<file path="src/rtl/regfile_wb_arbiter_pkg.sv">
// Shared types for the register-file writeback arbiter.
// Latency: none (types and constants only).
// Backpressure: none.
package regfile_wb_arbiter_pkg;

  localparam int XLEN = 32;
  localparam int RA_W = 5;
  localparam int NREG = 32;

  typedef logic [RA_W-1:0] ra_t;

  // One buffered MDU result: destination register plus data.
  typedef struct packed {
    ra_t             rd;
    logic [XLEN-1:0] wd;
  } fifo_ent_t;

endpackage

</file>
<file path="src/rtl/regfile_wb_arbiter_if.sv">
// Bundle of WB, MDU, decode and RegMem signals around the writeback arbiter.
// Latency: none (wiring only).
// Backpressure: mdu_ready to the MDU, stall to decode.
interface regfile_wb_arbiter_if;
  import regfile_wb_arbiter_pkg::*;

  logic            wb_we;
  ra_t             wb_rd;
  logic [XLEN-1:0] wb_wd;
  logic            iss_mdu;
  ra_t             iss_rd;
  logic            mdu_valid;
  ra_t             mdu_rd;
  logic [XLEN-1:0] mdu_wd;
  logic            mdu_ready;
  ra_t             dec_rs1;
  ra_t             dec_rs2;
  ra_t             dec_rd;
  logic            stall;
  logic            rf_we;
  ra_t             rf_a3;
  logic [XLEN-1:0] rf_wd;

  // Arbiter side.
  modport slave (
    input  wb_we, wb_rd, wb_wd, iss_mdu, iss_rd,
    input  mdu_valid, mdu_rd, mdu_wd, dec_rs1, dec_rs2, dec_rd,
    output mdu_ready, stall, rf_we, rf_a3, rf_wd
  );

  // Pipeline / MDU / RegMem side.
  modport master (
    output wb_we, wb_rd, wb_wd, iss_mdu, iss_rd,
    output mdu_valid, mdu_rd, mdu_wd, dec_rs1, dec_rs2, dec_rd,
    input  mdu_ready, stall, rf_we, rf_a3, rf_wd
  );

endinterface

</file>
<file path="src/rtl/regfile_wb_arbiter_wb_result_fifo.sv">
// Small circular FIFO holding MDU results until the RegMem port is free.
// Latency: head visible the cycle after the push edge.
// Backpressure: push ignored while full; pop ignored while empty.
module wb_result_fifo
  import regfile_wb_arbiter_pkg::*;
#(
  parameter int DEPTH = 4
) (
  input  logic      clk,
  input  logic      rst,
  input  logic      push,
  input  fifo_ent_t push_ent,
  input  logic      pop,
  output logic      full,
  output logic      empty,
  output fifo_ent_t head
);

  localparam int AW = $clog2(DEPTH);
  localparam int CW = AW + 1;

  fifo_ent_t       mem [DEPTH];
  logic [AW-1:0]   wr_ptr;
  logic [AW-1:0]   rd_ptr;
  logic [CW-1:0]   count;
  logic            do_push;
  logic            do_pop;

  assign full    = (count == CW'(DEPTH));
  assign empty   = (count == '0);
  assign do_push = push && !full;
  assign do_pop  = pop && !empty;
  assign head    = mem[rd_ptr];

  // Storage write; contents need no reset because count gates visibility.
  always_ff @(posedge clk) begin
    if (do_push) mem[wr_ptr] <= push_ent;
  end

  // Pointer and occupancy bookkeeping; power-of-two depth wraps naturally.
  always_ff @(posedge clk or posedge rst) begin
    if (rst) begin
      wr_ptr <= '0;
      rd_ptr <= '0;
      count  <= '0;
    end else begin
      if (do_push) wr_ptr <= wr_ptr + 1'b1;
      if (do_pop)  rd_ptr <= rd_ptr + 1'b1;
      case ({do_push, do_pop})
        2'b10:   count <= count + 1'b1;
        2'b01:   count <= count - 1'b1;
        default: count <= count;
      endcase
    end
  end

endmodule

</file>
<file path="src/rtl/regfile_wb_arbiter.sv">
// Shares the RegMem write port between pipeline WB (priority) and buffered MDU results; tracks pending MDU destinations. Optional macro: RF_BYPASS_EN.
// Latency: MDU result reaches RegMem >=1 cycle after arrival (0 cycles via bypass when enabled and the port is idle).
// Backpressure: mdu_ready = !full from registered state; stall to decode on pending rs1/rs2/rd.
module regfile_wb_arbiter
  import regfile_wb_arbiter_pkg::*;
#(
  parameter int DEPTH = 4
) (
  input logic                  clk,
  input logic                  rst,
  regfile_wb_arbiter_if.slave  bus
);

  logic            port_busy;
  logic            bypass;
  logic            fifo_push;
  logic            fifo_pop;
  logic            fifo_full;
  logic            fifo_empty;
  fifo_ent_t       push_ent;
  fifo_ent_t       head;
  logic [NREG-1:0] pend;
  logic [NREG-1:0] pend_set;
  logic [NREG-1:0] pend_clr;

  // A writeback to x0 does not occupy the port.
  assign port_busy = bus.wb_we && (bus.wb_rd != '0);

`ifdef RF_BYPASS_EN
  assign bypass = !port_busy && fifo_empty && bus.mdu_valid;
`else
  assign bypass = 1'b0;
`endif

  assign fifo_push     = bus.mdu_valid && !fifo_full && !bypass;
  assign fifo_pop      = !port_busy && !fifo_empty;
  assign bus.mdu_ready = !fifo_full;
  assign push_ent      = '{rd: bus.mdu_rd, wd: bus.mdu_wd};

  wb_result_fifo #(.DEPTH(DEPTH)) u_fifo (
    .clk      (clk),
    .rst      (rst),
    .push     (fifo_push),
    .push_ent (push_ent),
    .pop      (fifo_pop),
    .full     (fifo_full),
    .empty    (fifo_empty),
    .head     (head)
  );

  // Port mux: pipeline first, then FIFO head, then (optionally) the live MDU result.
  always_comb begin
    bus.rf_we = 1'b0;
    bus.rf_a3 = '0;
    bus.rf_wd = '0;
    if (port_busy) begin
      bus.rf_we = 1'b1;
      bus.rf_a3 = bus.wb_rd;
      bus.rf_wd = bus.wb_wd;
    end else if (!fifo_empty) begin
      bus.rf_we = (head.rd != '0);
      bus.rf_a3 = head.rd;
      bus.rf_wd = head.wd;
    end else if (bypass) begin
      bus.rf_we = (bus.mdu_rd != '0);
      bus.rf_a3 = bus.mdu_rd;
      bus.rf_wd = bus.mdu_wd;
    end
  end

  // Scoreboard set/clear masks for this cycle.
  always_comb begin
    pend_set = '0;
    pend_clr = '0;
    if (bus.iss_mdu) pend_set[bus.iss_rd] = 1'b1;
    if (fifo_pop)    pend_clr[head.rd]    = 1'b1;
    if (bypass)      pend_clr[bus.mdu_rd] = 1'b1;
  end

  // Pending-destination scoreboard: set wins over clear, x0 never pending.
  always_ff @(posedge clk or posedge rst) begin
    if (rst) pend <= '0;
    else     pend <= ((pend & ~pend_clr) | pend_set) & {{(NREG-1){1'b1}}, 1'b0};
  end

  // RAW on rs1/rs2 and WAW on rd against in-flight MDU results.
  assign bus.stall = pend[bus.dec_rs1] | pend[bus.dec_rs2] | pend[bus.dec_rd];

endmodule

</file>
<file path="src/flat_wrapper.sv">
// flat-port wrapper written by rule: the top's interface ports become plain ports
module regfile_wb_arbiter_flat import regfile_wb_arbiter_pkg::*;
#(
  parameter int DEPTH = 4
)
  (clk, rst, bus_wb_we, bus_wb_rd, bus_wb_wd, bus_iss_mdu, bus_iss_rd, bus_mdu_valid, bus_mdu_rd, bus_mdu_wd, bus_dec_rs1, bus_dec_rs2, bus_dec_rd, bus_mdu_ready, bus_stall, bus_rf_we, bus_rf_a3, bus_rf_wd);
  regfile_wb_arbiter_if bus_i ();
  input logic clk;
  input logic rst;
  input wire logic [$bits(bus_i.wb_we)-1:0] bus_wb_we;
  input wire logic [$bits(bus_i.wb_rd)-1:0] bus_wb_rd;
  input wire logic [$bits(bus_i.wb_wd)-1:0] bus_wb_wd;
  input wire logic [$bits(bus_i.iss_mdu)-1:0] bus_iss_mdu;
  input wire logic [$bits(bus_i.iss_rd)-1:0] bus_iss_rd;
  input wire logic [$bits(bus_i.mdu_valid)-1:0] bus_mdu_valid;
  input wire logic [$bits(bus_i.mdu_rd)-1:0] bus_mdu_rd;
  input wire logic [$bits(bus_i.mdu_wd)-1:0] bus_mdu_wd;
  input wire logic [$bits(bus_i.dec_rs1)-1:0] bus_dec_rs1;
  input wire logic [$bits(bus_i.dec_rs2)-1:0] bus_dec_rs2;
  input wire logic [$bits(bus_i.dec_rd)-1:0] bus_dec_rd;
  output wire logic [$bits(bus_i.mdu_ready)-1:0] bus_mdu_ready;
  output wire logic [$bits(bus_i.stall)-1:0] bus_stall;
  output wire logic [$bits(bus_i.rf_we)-1:0] bus_rf_we;
  output wire logic [$bits(bus_i.rf_a3)-1:0] bus_rf_a3;
  output wire logic [$bits(bus_i.rf_wd)-1:0] bus_rf_wd;
  assign bus_i.wb_we = bus_wb_we;
  assign bus_i.wb_rd = bus_wb_rd;
  assign bus_i.wb_wd = bus_wb_wd;
  assign bus_i.iss_mdu = bus_iss_mdu;
  assign bus_i.iss_rd = bus_iss_rd;
  assign bus_i.mdu_valid = bus_mdu_valid;
  assign bus_i.mdu_rd = bus_mdu_rd;
  assign bus_i.mdu_wd = bus_mdu_wd;
  assign bus_i.dec_rs1 = bus_dec_rs1;
  assign bus_i.dec_rs2 = bus_dec_rs2;
  assign bus_i.dec_rd = bus_dec_rd;
  assign bus_mdu_ready = bus_i.mdu_ready;
  assign bus_stall = bus_i.stall;
  assign bus_rf_we = bus_i.rf_we;
  assign bus_rf_a3 = bus_i.rf_a3;
  assign bus_rf_wd = bus_i.rf_wd;
  regfile_wb_arbiter #(.DEPTH(DEPTH)) u_core (.clk(clk), .rst(rst), .bus(bus_i));
endmodule
</file>
<file path="config.mk">
export PLATFORM = asap7
export DESIGN_NAME = regfile_wb_arbiter_flat
export DESIGN_NICKNAME = d
export VERILOG_FILES = /design/src/rtl/regfile_wb_arbiter_pkg.sv /design/src/rtl/regfile_wb_arbiter_if.sv /design/src/rtl/regfile_wb_arbiter_wb_result_fifo.sv /design/src/rtl/regfile_wb_arbiter.sv /design/src/flat_wrapper.sv
export SDC_FILE = /design/constraint.sdc
export NUM_CORES = 1
export LEC_CHECK = 0
export BUFFER_PORTS_ARGS = -buffer_cell BUFx2_ASAP7_75t_R
export CAP_MARGIN = 20
export CORE_AREA = 3 3 20.2 20.4
export CORNER = BC
export DETAILED_ROUTE_END_ITERATION = 8
export DIE_AREA = 0 0 23.2 23.4
export PLACE_DENSITY = 0.71
export SKIP_LAST_GASP = 1
export SLEW_MARGIN = 20
export SYNTH_ARGS = -nofsm -noshare
export SYNTH_HDL_FRONTEND = slang
export SYNTH_SLANG_ARGS = --single-unit
</file>
<file path="constraint.sdc">
# times in ps, capacitances in fF
create_clock -name clk -period 410 [get_ports clk]
set_input_delay 41 -clock clk [delete_from_list [all_inputs] [get_ports clk]]
set_output_delay 41 -clock clk [all_outputs]
set_load 0.5 [all_outputs]
</file>
==> results of run 1 <==
-- per-stage QoR --
step / hold WS [ps] / util / total power [uW]
after floorplan: 37.51 / - / 3406
after global placement: 38.61 / 0.5274 / 3584
after detailed placement: 39.55 / 0.5274 / 3597
after CTS: 1.110 / 0.5606 / 4194
after global routing: 0.02318 / 0.5606 / 4337
final: 2.053 / 0.5606 / 4182
-- metal layers --
layer  track usage  wire [um]
M2          0.1559       1258
M3          0.1295       1443
M4         0.03150        378
M5         0.02266        139
M6               0          0
M7               0          0
-- placed cells by master, fill, tap and decap left out, types with 5 or more instances in the layout --
master	n
AND2x2	7
AND3x1	19
BUFx10	16
OR3x1	20
OA211x2	82
AO32x1	34
BUFx2	176
BUFx3	8
INVx1	121
OAI21x1	22
NOR2x1	190
TIEHIx1	38
DFFHQNx1	148
NAND2x1	84
AO21x1	257
AOI21x1	12
OA21x2	11
XNOR2x2	5
DFFASRHQNx1	38
AO22x1	5
-- worst register-to-register path, stage by stage (launching register included) --
cell and delay (ps):
DFFASRHQNx1 64, NAND2x2 23, OAI21x1 17, NOR2x1 18, AND2x2 40, BUFx6f 39
NOR2x1 60, AO21x1 19
-- sequential cells by signal (all words and copies together), names as in the netlist --
name	cells
u_core.pend	31
u_core.u_fifo.wr_ptr	2
u_core.u_fifo.count	3
u_core.u_fifo.rd_ptr	2
u_core.u_fifo.mem	148
-- power breakdown --
group          switching [uW]  leakage (uW)  internal [uW]  total [uW]
combinational             907        0.0573           1040        1950
sequential                327        0.0277           1310        1640
clock                     319       0.00500            275         594
-- cell type report --
type | instances | area, sq um | area share
Tap cell | 126 | 3.674 | 0.02244
Clock buffer | 18 | 3.485 | 0.02128
Tie cell | 38 | 1.662 | 0.01015
Multi-Input combinational cell | 775 | 74.37 | 0.4542
Timing Repair Buffer | 187 | 14.26 | 0.08708
Inverter | 121 | 5.293 | 0.03232
Clock inverter | 14 | 3.441 | 0.02101
Sequential cell | 186 | 57.56 | 0.3515
-- worst max path at each step --
| stage | start | end | slack [ps] | cells past startpoint |
|---|---|---|---|---|
| after detailed placement | u_core.u_fifo.rd_ptr[1] | bus_rf_wd[17] | 117 | 6 |
| after global routing | u_core.u_fifo.rd_ptr[1] | bus_rf_wd[11] | 4 | 6 |
| after CTS | u_core.u_fifo.rd_ptr[1] | bus_rf_wd[11] | 37 | 6 |
| after floorplan | u_core.u_fifo.rd_ptr[0] | bus_rf_we | 186 | 6 |
| final | u_core.u_fifo.rd_ptr[1] | bus_rf_wd[19] | 28 | 6 |
| after global placement | u_core.u_fifo.rd_ptr[1] | bus_rf_wd[11] | 111 | 6 |
-- cell families after synthesis --
group,share of synthesized area
AO/OA/AOI/OAI,0.2959
XOR/XNOR,0.007686
buffers and inverters,0.09643
flip-flops,0.3941
other,0.0002995
AND/OR/NAND/NOR,0.2056
==> summary.md, run 1 <==
| Metric | Value |
|---|---|
| Worst Hold Endpoint | u_core.u_fifo.mem[3][20] |
| Num Clock Sinks | 186 |
| Post-synth cell types | 33 |
| Final global-route overflow total | 0 |
| Synth top area share | 0.2955 |
| Fin Clk Skew | 5.083 ps |
| Rows | 63 |
| R2R setup slack | 128 ps |
| First-pass GRT wire length | 4.951 mm |
| Min Tclk post-route | 382.3 ps |
| Worst slew pin tran | 214.5 ps |
| Mapped Cells | 1,169 |
| # DRC | 0 |
| Slowest stage cell, crit path | DFFASRHQNx1 |
| Vias per inst | 7.173 |
| Total Neg Setup Slack | 0 ps |
| Vias in the first global route | 9,433 |
| Placed Area | 154.1 sq um |
| # diodes | 0 |
| Setup crit end kind | output port |
| Final setup fails | 0 |
| Avg WL per Cell | 2.197 um |
| Most frequent cell after synthesis | AO21x1 |
| Slew Viols, Final | 0 |
| Final Non-Filler Cells | 1,465 |
| RSZ-0062 raised after global routing | no |
| H-tree depth | 4 |
| Fillers | 1,574 |
| Clock Tree Buf Depth | 2 |
| Initial Util | 0.5000 |
| DRT Pass-1 Iters | 4 |
| DP HPWL | 2.289 mm |
| Core area | 292.1 sq um |
| Ranking of synthesized cells by area | DFFHQNx1 30%, AO21x1 15%, NOR2x1 11% |
| Critical Path AT | 341 ps |
| Main flop type after synthesis | DFFHQNx1 |
| Total Wirelength | 3.219 mm |
| Routed Antenna Nets | 0 |
| Sequential area share after synthesis | 0.3941 |
| Hold Buf Count CTS | 38 |
| Reg2reg path depth | 7 |
| Startpoint types | flip-flop |
| Largest net degree at the start of global routing | 94 |
| Hold wc startpoint | bus_mdu_wd[20] |
| Worst r2r src | u_core.u_fifo.count[0] |
| GP Congestion | 0.5555 |
| Status | completed |
| Clock Tree Root | BUFx4 |
| Delay of the slowest cell on the worst path | 99 ps |
| Final-report hold violation count | 0 |
| Critical Path RT | 369 ps |
| RR Endpoint | u_core.u_fifo.mem[3][29] |
| Top cells by count, synth | 257 x AO21x1, 190 x NOR2x1, 148 x DFFHQNx1 |
| DR vias | 10.51k |
| Area Growth Syn to Fin | 12.11% |
| TritonCTS clock tree | done |
| Asr flop ratio synth | 0.2043 |
| Post-synth top area cell | DFFHQNx1 |
| Worst Hold Path Cells | 3 |
| Slew headroom | 0.3296 |
| Ys Warns | 1 |
| Max VDD drop | 7.587 mV |
| Fraction of layout instances using a drive strength above 1 | 0.2539 |
| Clock Latency Late Sink | 64 ps |
| Hold Path Class | input port to flip-flop |
| # port buffers | 138 |
| Min setup slack post-route | 27.71 ps |
| CTS buffer count | 17 |
| Worst path bufs/invs | 2 |
| Max_cap viols | 0 |
| PwrDens | 25,540 nW/um^2 |
| Crit path max-delay family | flip-flops |
| CP max FO | 93 |
| F_max | 2616 MHz |
| Post-CTS Repair Setup Buffers | 0 |
| Final worst path period share | 0.9324 |
| Placed cells | 1,395 |
| Die Ht | 23.40 um |
| Avg Cell Area, Syn | 0.1249 sq um |
| P_leak | 0.09005 uW |
| Final nets | 1,425 |
| Floorplan die width | 23.20 um |
| Iter 0 DRT Violations | 210 |
| Synthesized flop and latch total | 186 |
| Post-route cell area | 163.7 sq um |
| Total GRT Usage | 0.06934 |
| Placement Setup Slack | 117.0 ps |
| Clk pin slew, worst setup/hold paths | 19 ps |
| Synth Cell Area | 146.1 sq um |
| Die area | 542.9 sq um |
| Post_cts resized | 0 |
| Worst path cell trace | BUFx24 > NAND2x1 > OA211x2 > AO21x1 > AO32x1 > BUFx2 |
| Crit path kind | flip-flop to output port |
| Io pins | 139 |
Power figures use the tool's default switching activity.
==> inputs of run 2 (changes only) <==
clock period = 490 ps   (was 410 ps; I/O delays follow)
==> run 2 against run 1 <==
Net effect: cell count did not move; critical endpoint is now bus_rf_wd[21]; first-iteration DRC count down 11%; wire length is 1.3% higher; largest cell class unchanged; critical path type unchanged.
==> summary.md, run 2 (synthesized netlist as in run 1, its figures left out) <==
| Metric | Value |
|---|---|
| Setup crit end kind | output port (unchanged) |
| Core area | 292.1 sq um (unchanged) |
| Slew Viols, Final | 0 (unchanged) |
| Max_cap viols | 0 (unchanged) |
| M3 WL post-DR | 1.502 mm (was 1.443 mm) |
| Post-route cell area | 163.8 sq um (was 163.7 sq um) |
| Vias in the first global route | 9,503 (was 9,433) |
| TritonCTS clock tree | done (unchanged) |
| Avg WL per Cell | 2.226 um (was 2.197 um) |
| Iter 0 DRT Violations | 187 (was 210) |
| Clock Latency Late Sink | 65 ps (was 64 ps) |
| Vias per inst | 7.181 (was 7.173) |
| Placed Area | 153.9 sq um (was 154.1 sq um) |
| Fraction of layout instances using a drive strength above 1 | 0.2539 (unchanged) |
| Area Growth Syn to Fin | 12.12% (was 12.11%) |
| Final nets | 1,425 (unchanged) |
| Critical path launch point | u_core.u_fifo.rd_ptr[1] (unchanged) |
| RSZ-0062 raised after global routing | no (unchanged) |
| Critical Path AT | 340 ps (was 341 ps) |
| DRT Pass-1 Iters | 4 (unchanged) |
| CP max FO | 56 (was 93) |
| Die area | 542.9 sq um (unchanged) |
| H-tree depth | 4 (unchanged) |
| Wire length on M4 | 369 um (was 378 um) |
| Startpoint types | flip-flop (unchanged) |
| DR vias | 10.52k (was 10.51k) |
| Commonest non-fill, non-tap cells in the layout | 257 x AO21x1, 190 x NOR2x1, 175 x BUFx2, 148 x DFFHQNx1, 121 x INVx1 (was 257 x AO21x1, 190 x NOR2x1, 176 x BUFx2, 148 x DFFHQNx1, 121 x INVx1) |
| Biggest register | u_core.u_fifo.mem (unchanged) |
| CTS buffer count | 17 (unchanged) |
| DP HPWL | 2.315 mm (was 2.289 mm) |
| Io pins | 139 (unchanged) |
| Max VDD drop | 6.355 mV (was 7.587 mV) |
| Floorplan die width | 23.20 um (unchanged) |
| Final Hold Slack | 4.984 ps (was 2.053 ps) |
| RR Endpoint | u_core.u_fifo.mem[2][26] (was u_core.u_fifo.mem[3][29]) |
| GP Congestion | 0.5566 (was 0.5555) |
| Rows | 63 (unchanged) |
| First-pass GRT wire length | 5.016 mm (was 4.951 mm) |
| Final Non-Filler Cells | 1,465 (unchanged) |
| PwrDens | 21,330 nW/um^2 (was 25,540 nW/um^2) |
| # diodes | 0 (unchanged) |
| Post-CTS Repair Setup Buffers | 0 (unchanged) |
| F_max | 2572 MHz |
| Commonest non-fill, non-tap cell in the layout | AO21x1 (unchanged) |
| Num Clock Sinks | 186 (unchanged) |
| Hold Path Class | input port to async pin (was input port to flip-flop) |
| Routed Antenna Nets | 0 (unchanged) |
| P_leak | 0.08977 uW (was 0.09005 uW) |
| Total GRT Usage | 0.07098 (was 0.06934) |
| Total Neg Setup Slack | 0 ps (unchanged) |
| # DRC | 0 (unchanged) |
| Regs by FF count | u_core.u_fifo.mem: 148 flops, u_core.pend: 31 flops, u_core.u_fifo.count: 3 flops (unchanged) |
| Status | completed (unchanged) |
| WL M2 | 1.261 mm (was 1.258 mm) |
| Clock Tree Root | BUFx4 (unchanged) |
| Min Tclk post-route | 388.9 ps |
| Max reg flops | 148 (unchanged) |
| # port buffers | 138 (unchanged) |
| Worst slew pin tran | 226.3 ps (was 214.5 ps) |
| Total Wirelength | 3.261 mm (was 3.219 mm) |
| Final worst path period share | 0.7936 |
| Reg2reg path depth | 6 (was 7) |
| Largest net degree at the start of global routing | 75 (was 94) |
| Clk pin slew, worst setup/hold paths | 15 ps (was 19 ps) |
| Initial Util | 0.5000 (unchanged) |
| Die Ht | 23.40 um (unchanged) |
| Crit path kind | flip-flop to output port (unchanged) |
| R2R setup slack | 212 ps (was 128 ps) |
| Final setup fails | 0 (unchanged) |
| Slew headroom | 0.2927 (was 0.3296) |
| Final-report hold violation count | 0 (unchanged) |
| Final global-route overflow total | 0 (unchanged) |
| Fin Clk Skew | 4.781 ps (was 5.083 ps) |
| Clock Tree Buf Depth | 2 (unchanged) |
| Worst r2r src | u_core.u_fifo.count[0] (unchanged) |
| Critical Path RT | 441 ps (was 369 ps) |
| Placed cells | 1,396 (was 1,395) |
## run 2: changes by cell type in the layout (fill, tap and decap cells not counted)
| cell | before | now |
|---|---|---|
| INVx6 | 2 | 3 |
| BUFx10 | 16 | 17 |
| CKINVDCx5p33 | 1 | 3 |
| BUFx2 | 176 | 175 |
| BUFx24 | 1 | 0 |
| INVx5 | 2 | 0 |
| CKINVDCx8 | 4 | 3 |
| BUFx3 | 8 | 9 |
## run 2: per-stage QoR
| stage | util | total power, uW | worst slack, ps |
|---|---|---|---|
| floorplan | - | 2850 | 257.6 |
| global placement | 0.5262 | 2986 | 161.6 |
| detailed placement | 0.5269 | 3005 | 171.7 |
| CTS | 0.5579 | 3500 | 101.4 |
| global route | 0.5606 | 3620 | 84.90 |
| finish | 0.5606 | 3493 | 101.1 |
## run 2: final cells by class
class,instances,area [sq um]
Clock inverter,14,3.674
Tie cell,38,1.662
Timing Repair Buffer,187,14.04
Clock buffer,18,3.485
Multi-Input combinational cell,775,74.37
Inverter,121,5.293
Fill cell,1624,128.3
Sequential cell,186,57.56
Tap cell,126,3.674
## run 2: worst max path at each step
stage                               end  slack (ps)  cells past startpoint
after CTS                 bus_rf_wd[21]         101                      6
after global placement    bus_rf_wd[20]         162                      7
after floorplan               bus_rf_we         258                      6
after global routing      bus_rf_wd[21]          85                      6
final                     bus_rf_wd[21]         101                      6
after detailed placement  bus_rf_wd[21]         172                      6
## run 2: report_power, final
group | total (uW) | switching [uW] | internal (uW)
clock | 496 | 265 | 230
combinational | 1630 | 760 | 866
sequential | 1370 | 273 | 1100
total | 3490 | 1300 | 2190
## run 2: what timing repair did
action / CTS / global route
hold buffers: 26 / 11
endpoints found under the hold margin: 81 / 44
resized for setup: 0 / 0
endpoints found under the setup margin: 0 / 0
## run 2: critical path, stage by stage, from the launching register on
cell,delay (ps)
DFFASRHQNx1,102
BUFx3,71
NOR2x1,21
AO21x1,19
AO21x1,15
AO32x1,22
BUFx2,14
## run 2: layer usage
metal	vias up	share of wire	track usage
M1	4246	-	-
M2	5643	0.39	0.1591
M3	533	0.46	0.1337
M4	98	0.11	0.03357
M5	0	0.039	0.02093
M6	0	0	0
M7	-	0	0
==> inputs of run 3 (changes only) <==
PLACE_DENSITY = 0.74   (was 0.71)
clock period = 320 ps   (was 490 ps; I/O delays follow)
==> run 3 against run 2 <==
Net effect: clock power is 69% higher; first-iteration DRC count is 34% higher; non-clock buffer count is 56 higher; hold slack worse by 2.2 ps; via count is 3.1% higher; critical path depth is 1 higher; sequential share of layout area is 0.93 points lower; flip-flop and latch count stayed put; setup slack worse by 91 ps; sequential power is 52% higher; critical endpoint is now bus_rf_wd[6]; core utilization is 1.5 points higher.
==> summary.md, run 3 (synthesized netlist as in run 1, its figures left out) <==
| Metric | Value |
|---|---|
| Die Ht | 23.40 um (unchanged) |
| Max reg flops | 148 (unchanged) |
| Post-route cell area | 168.2 sq um (was 163.8 sq um) |
| # diodes | 0 (unchanged) |
| Wire length on M4 | 416 um (was 369 um) |
| CP max FO | 36 (was 56) |
| Final nets | 1,482 (was 1,425) |
| P_sw | 1954 uW (was 1298 uW) |
| Final global-route overflow total | 0 (unchanged) |
| RSZ-0062 raised after global routing | no (unchanged) |
| Worst slew pin tran | 157.2 ps (was 226.3 ps) |
| Sequential power share | 0.379 (was 0.393) |
| Regs by FF count | u_core.u_fifo.mem: 148 flops, u_core.pend: 31 flops, u_core.u_fifo.count: 3 flops (unchanged) |
| Avg WL per Cell | 2.164 um (was 2.226 um) |
| Placed Area | 154.8 sq um (was 153.9 sq um) |
| Clock power frac | 0.153 (was 0.142) |
| DR vias | 10.84k (was 10.52k) |
| Vias per inst | 7.123 (was 7.181) |
| F_max | 3229 MHz |
| Fin Clk Skew | 6.345 ps (was 4.781 ps) |
| Hold Path Class | input port to async pin (unchanged) |
| Final worst path period share | 0.9678 |
| Rows | 63 (unchanged) |
| Crit path kind | flip-flop to output port (unchanged) |
| GP Congestion | 0.5675 (was 0.5566) |
| Critical Path RT | 288 ps (was 441 ps) |
| CTS buffer count | 17 (unchanged) |
| Slew headroom | 0.5088 (was 0.2927) |
| Status | completed (unchanged) |
| H-tree depth | 4 (unchanged) |
| Max VDD drop | 11.30 mV (was 6.355 mV) |
| Biggest register | u_core.u_fifo.mem (unchanged) |
| Startpoint types | flip-flop (unchanged) |
| Internal power | 3536 uW (was 2195 uW) |
| Clock Tree Root | BUFx4 (unchanged) |
| # port buffers | 138 (unchanged) |
| # DRC | 0 (unchanged) |
| Total GRT Usage | 0.07050 (was 0.07098) |
| Slowest stage cell, crit path | DFFASRHQNx1 (unchanged) |
| Initial Util | 0.5000 (unchanged) |
| Commonest non-fill, non-tap cells in the layout | 255 x AO21x1, 221 x BUFx2, 190 x NOR2x1, 148 x DFFHQNx1, 120 x INVx1 (was 257 x AO21x1, 190 x NOR2x1, 175 x BUFx2, 148 x DFFHQNx1, 121 x INVx1) |
| Die area | 542.9 sq um (unchanged) |
| Total Wirelength | 3.293 mm (was 3.261 mm) |
| Io pins | 139 (unchanged) |
| Core area | 292.1 sq um (unchanged) |
| Area Growth Syn to Fin | 15.17% (was 12.12%) |
| DP HPWL | 2.349 mm (was 2.315 mm) |
| P_leak | 0.09423 uW (was 0.08977 uW) |
| WL M2 | 1.243 mm (was 1.261 mm) |
| Min Tclk post-route | 309.7 ps |
| Fraction of layout instances using a drive strength above 1 | 0.2865 (was 0.2539) |
| Top Layer Used | M5 (unchanged) |
| Critical Path AT | 278 ps (was 340 ps) |
| DRT Pass-1 Iters | 4 (unchanged) |
| Max_cap viols | 0 (unchanged) |
| Final-report hold violation count | 0 (unchanged) |
| Switch share | 0.3559 (was 0.3717) |
| Total Neg Setup Slack | 0 ps (unchanged) |
| Clock Latency Late Sink | 66 ps (was 65 ps) |
| TritonCTS clock tree | done (unchanged) |
| Worst path cell trace | BUFx6f > BUFx3 > NAND2x1 > OA211x2 > AO21x1 > AO32x1 > BUFx2 (was BUFx3 > NOR2x1 > AO21x1 > AO21x1 > AO32x1 > BUFx2) |
| Clock Tree Buf Depth | 2 (unchanged) |
| Clk pin slew, worst setup/hold paths | 15 ps (about the same) |
| Vias in the first global route | 9,743 (was 9,503) |
| Routed Antenna Nets | 0 (unchanged) |
| M3 WL post-DR | 1.500 mm (was 1.502 mm) |
| Num Clock Sinks | 186 (unchanged) |
| PwrDens | 32,640 nW/um^2 (was 21,330 nW/um^2) |
| Comb pwr share | 0.468 (was 0.465) |
| Largest net degree at the start of global routing | 73 (was 75) |
| Setup crit end kind | output port (unchanged) |
| Slew Viols, Final | 0 (unchanged) |
| Final setup fails | 0 (unchanged) |
| First-pass GRT wire length | 5.000 mm (was 5.016 mm) |
| Delay of the slowest cell on the worst path | 43 ps (was 102 ps) |
| Floorplan die width | 23.20 um (unchanged) |
| Commonest non-fill, non-tap cell in the layout | AO21x1 (unchanged) |
| Iter 0 DRT Violations | 250 (was 187) |
-- run 3: cell count changes in the layout (fill, tap and decap cells not counted), sizes merged --
| cell | previous run | this run |
|---|---|---|
| AOI21 | 12 | 13 |
| BUF | 205 | 268 |
| CKINVDC | 9 | 2 |
-- run 3: layout make-up --
cell class                      count  area (sq um)
Clock buffer                       25         5.351
Clock inverter                      7         1.196
Multi-Input combinational cell    776         74.58
Tap cell                          126         3.674
Tie cell                           38         1.662
Sequential cell                   186         57.56
Inverter                          121         5.307
Fill cell                        1518         123.9
Timing Repair Buffer              243         18.90
-- run 3: routing by layer --
layer  up-vias  GRT usage
M3         598     0.1327
M5           0    0.02078
M4         101    0.03471
M6           0          0
M7           -          0
M1        4362          -
M2        5780     0.1569
-- run 3: repair_timing --
action | CTS | global route
resized for setup | 2 | 10
setup endpoints to repair | 2 | 24
gates cloned | 1 | 1
hold endpoints to repair | 175 | 0
pin swaps | 0 | 0
setup buffers | 0 | 3
hold buffers | 82 | 0
-- run 3: path summary, 6_finish.rpt --
check | from | to | slack, ps | depth (start not counted)
worst max-delay path | u_core.u_fifo.rd_ptr[1] | bus_rf_wd[6] | 10 | 7
worst min-delay path | rst | u_core.u_fifo.count[2] | 3 | 2
worst max register to register | u_core.u_fifo.count[0] | u_core.u_fifo.mem[0][29] | 67 | 8
worst min register to register | u_core.pend[20] | u_core.pend[20] | 39 | 1
max in group asynchronous | rst | u_core.pend[18] | 237 | 3
min in group clk | bus_mdu_wd[10] | u_core.u_fifo.mem[0][10] | 8 | 4
-- run 3: per-stage QoR --
step                      utilization  hold slack [ps]  cells  power (uW)  setup slack, ps
after floorplan                     -            35.58   1206        4364            104.6
after global placement         0.5298            38.80   1403        4583            60.82
after detailed placement       0.5298            39.00   1403        4608            58.65
after CTS                      0.5732            3.259   1518        5461            1.490
after global routing           0.5759            3.957   1522        5681            1.393
final                          0.5759            2.786   1522        5490            10.31
-- run 3: power groups by stage --
stage / Clock (uW) / Combinational [uW] / Sequential (uW)
2_1_floorplan: 0 / 2300 / 2070
3_3_place_gp: 0 / 2480 / 2110
3_5_place_dp: 0 / 2500 / 2110
4_1_cts: 843 / 2530 / 2090
5_1_grt: 870 / 2700 / 2110
6_report: 838 / 2570 / 2080
-- run 3: critical path: cells and delay by family (launching register included) --
| family | cells | cell delay, ps |
|---|---|---|
| buf+inv | 3 | 75 |
| compound gates | 3 | 64 |
| simple gates | 1 | 8 |
| flops | 1 | 43 |
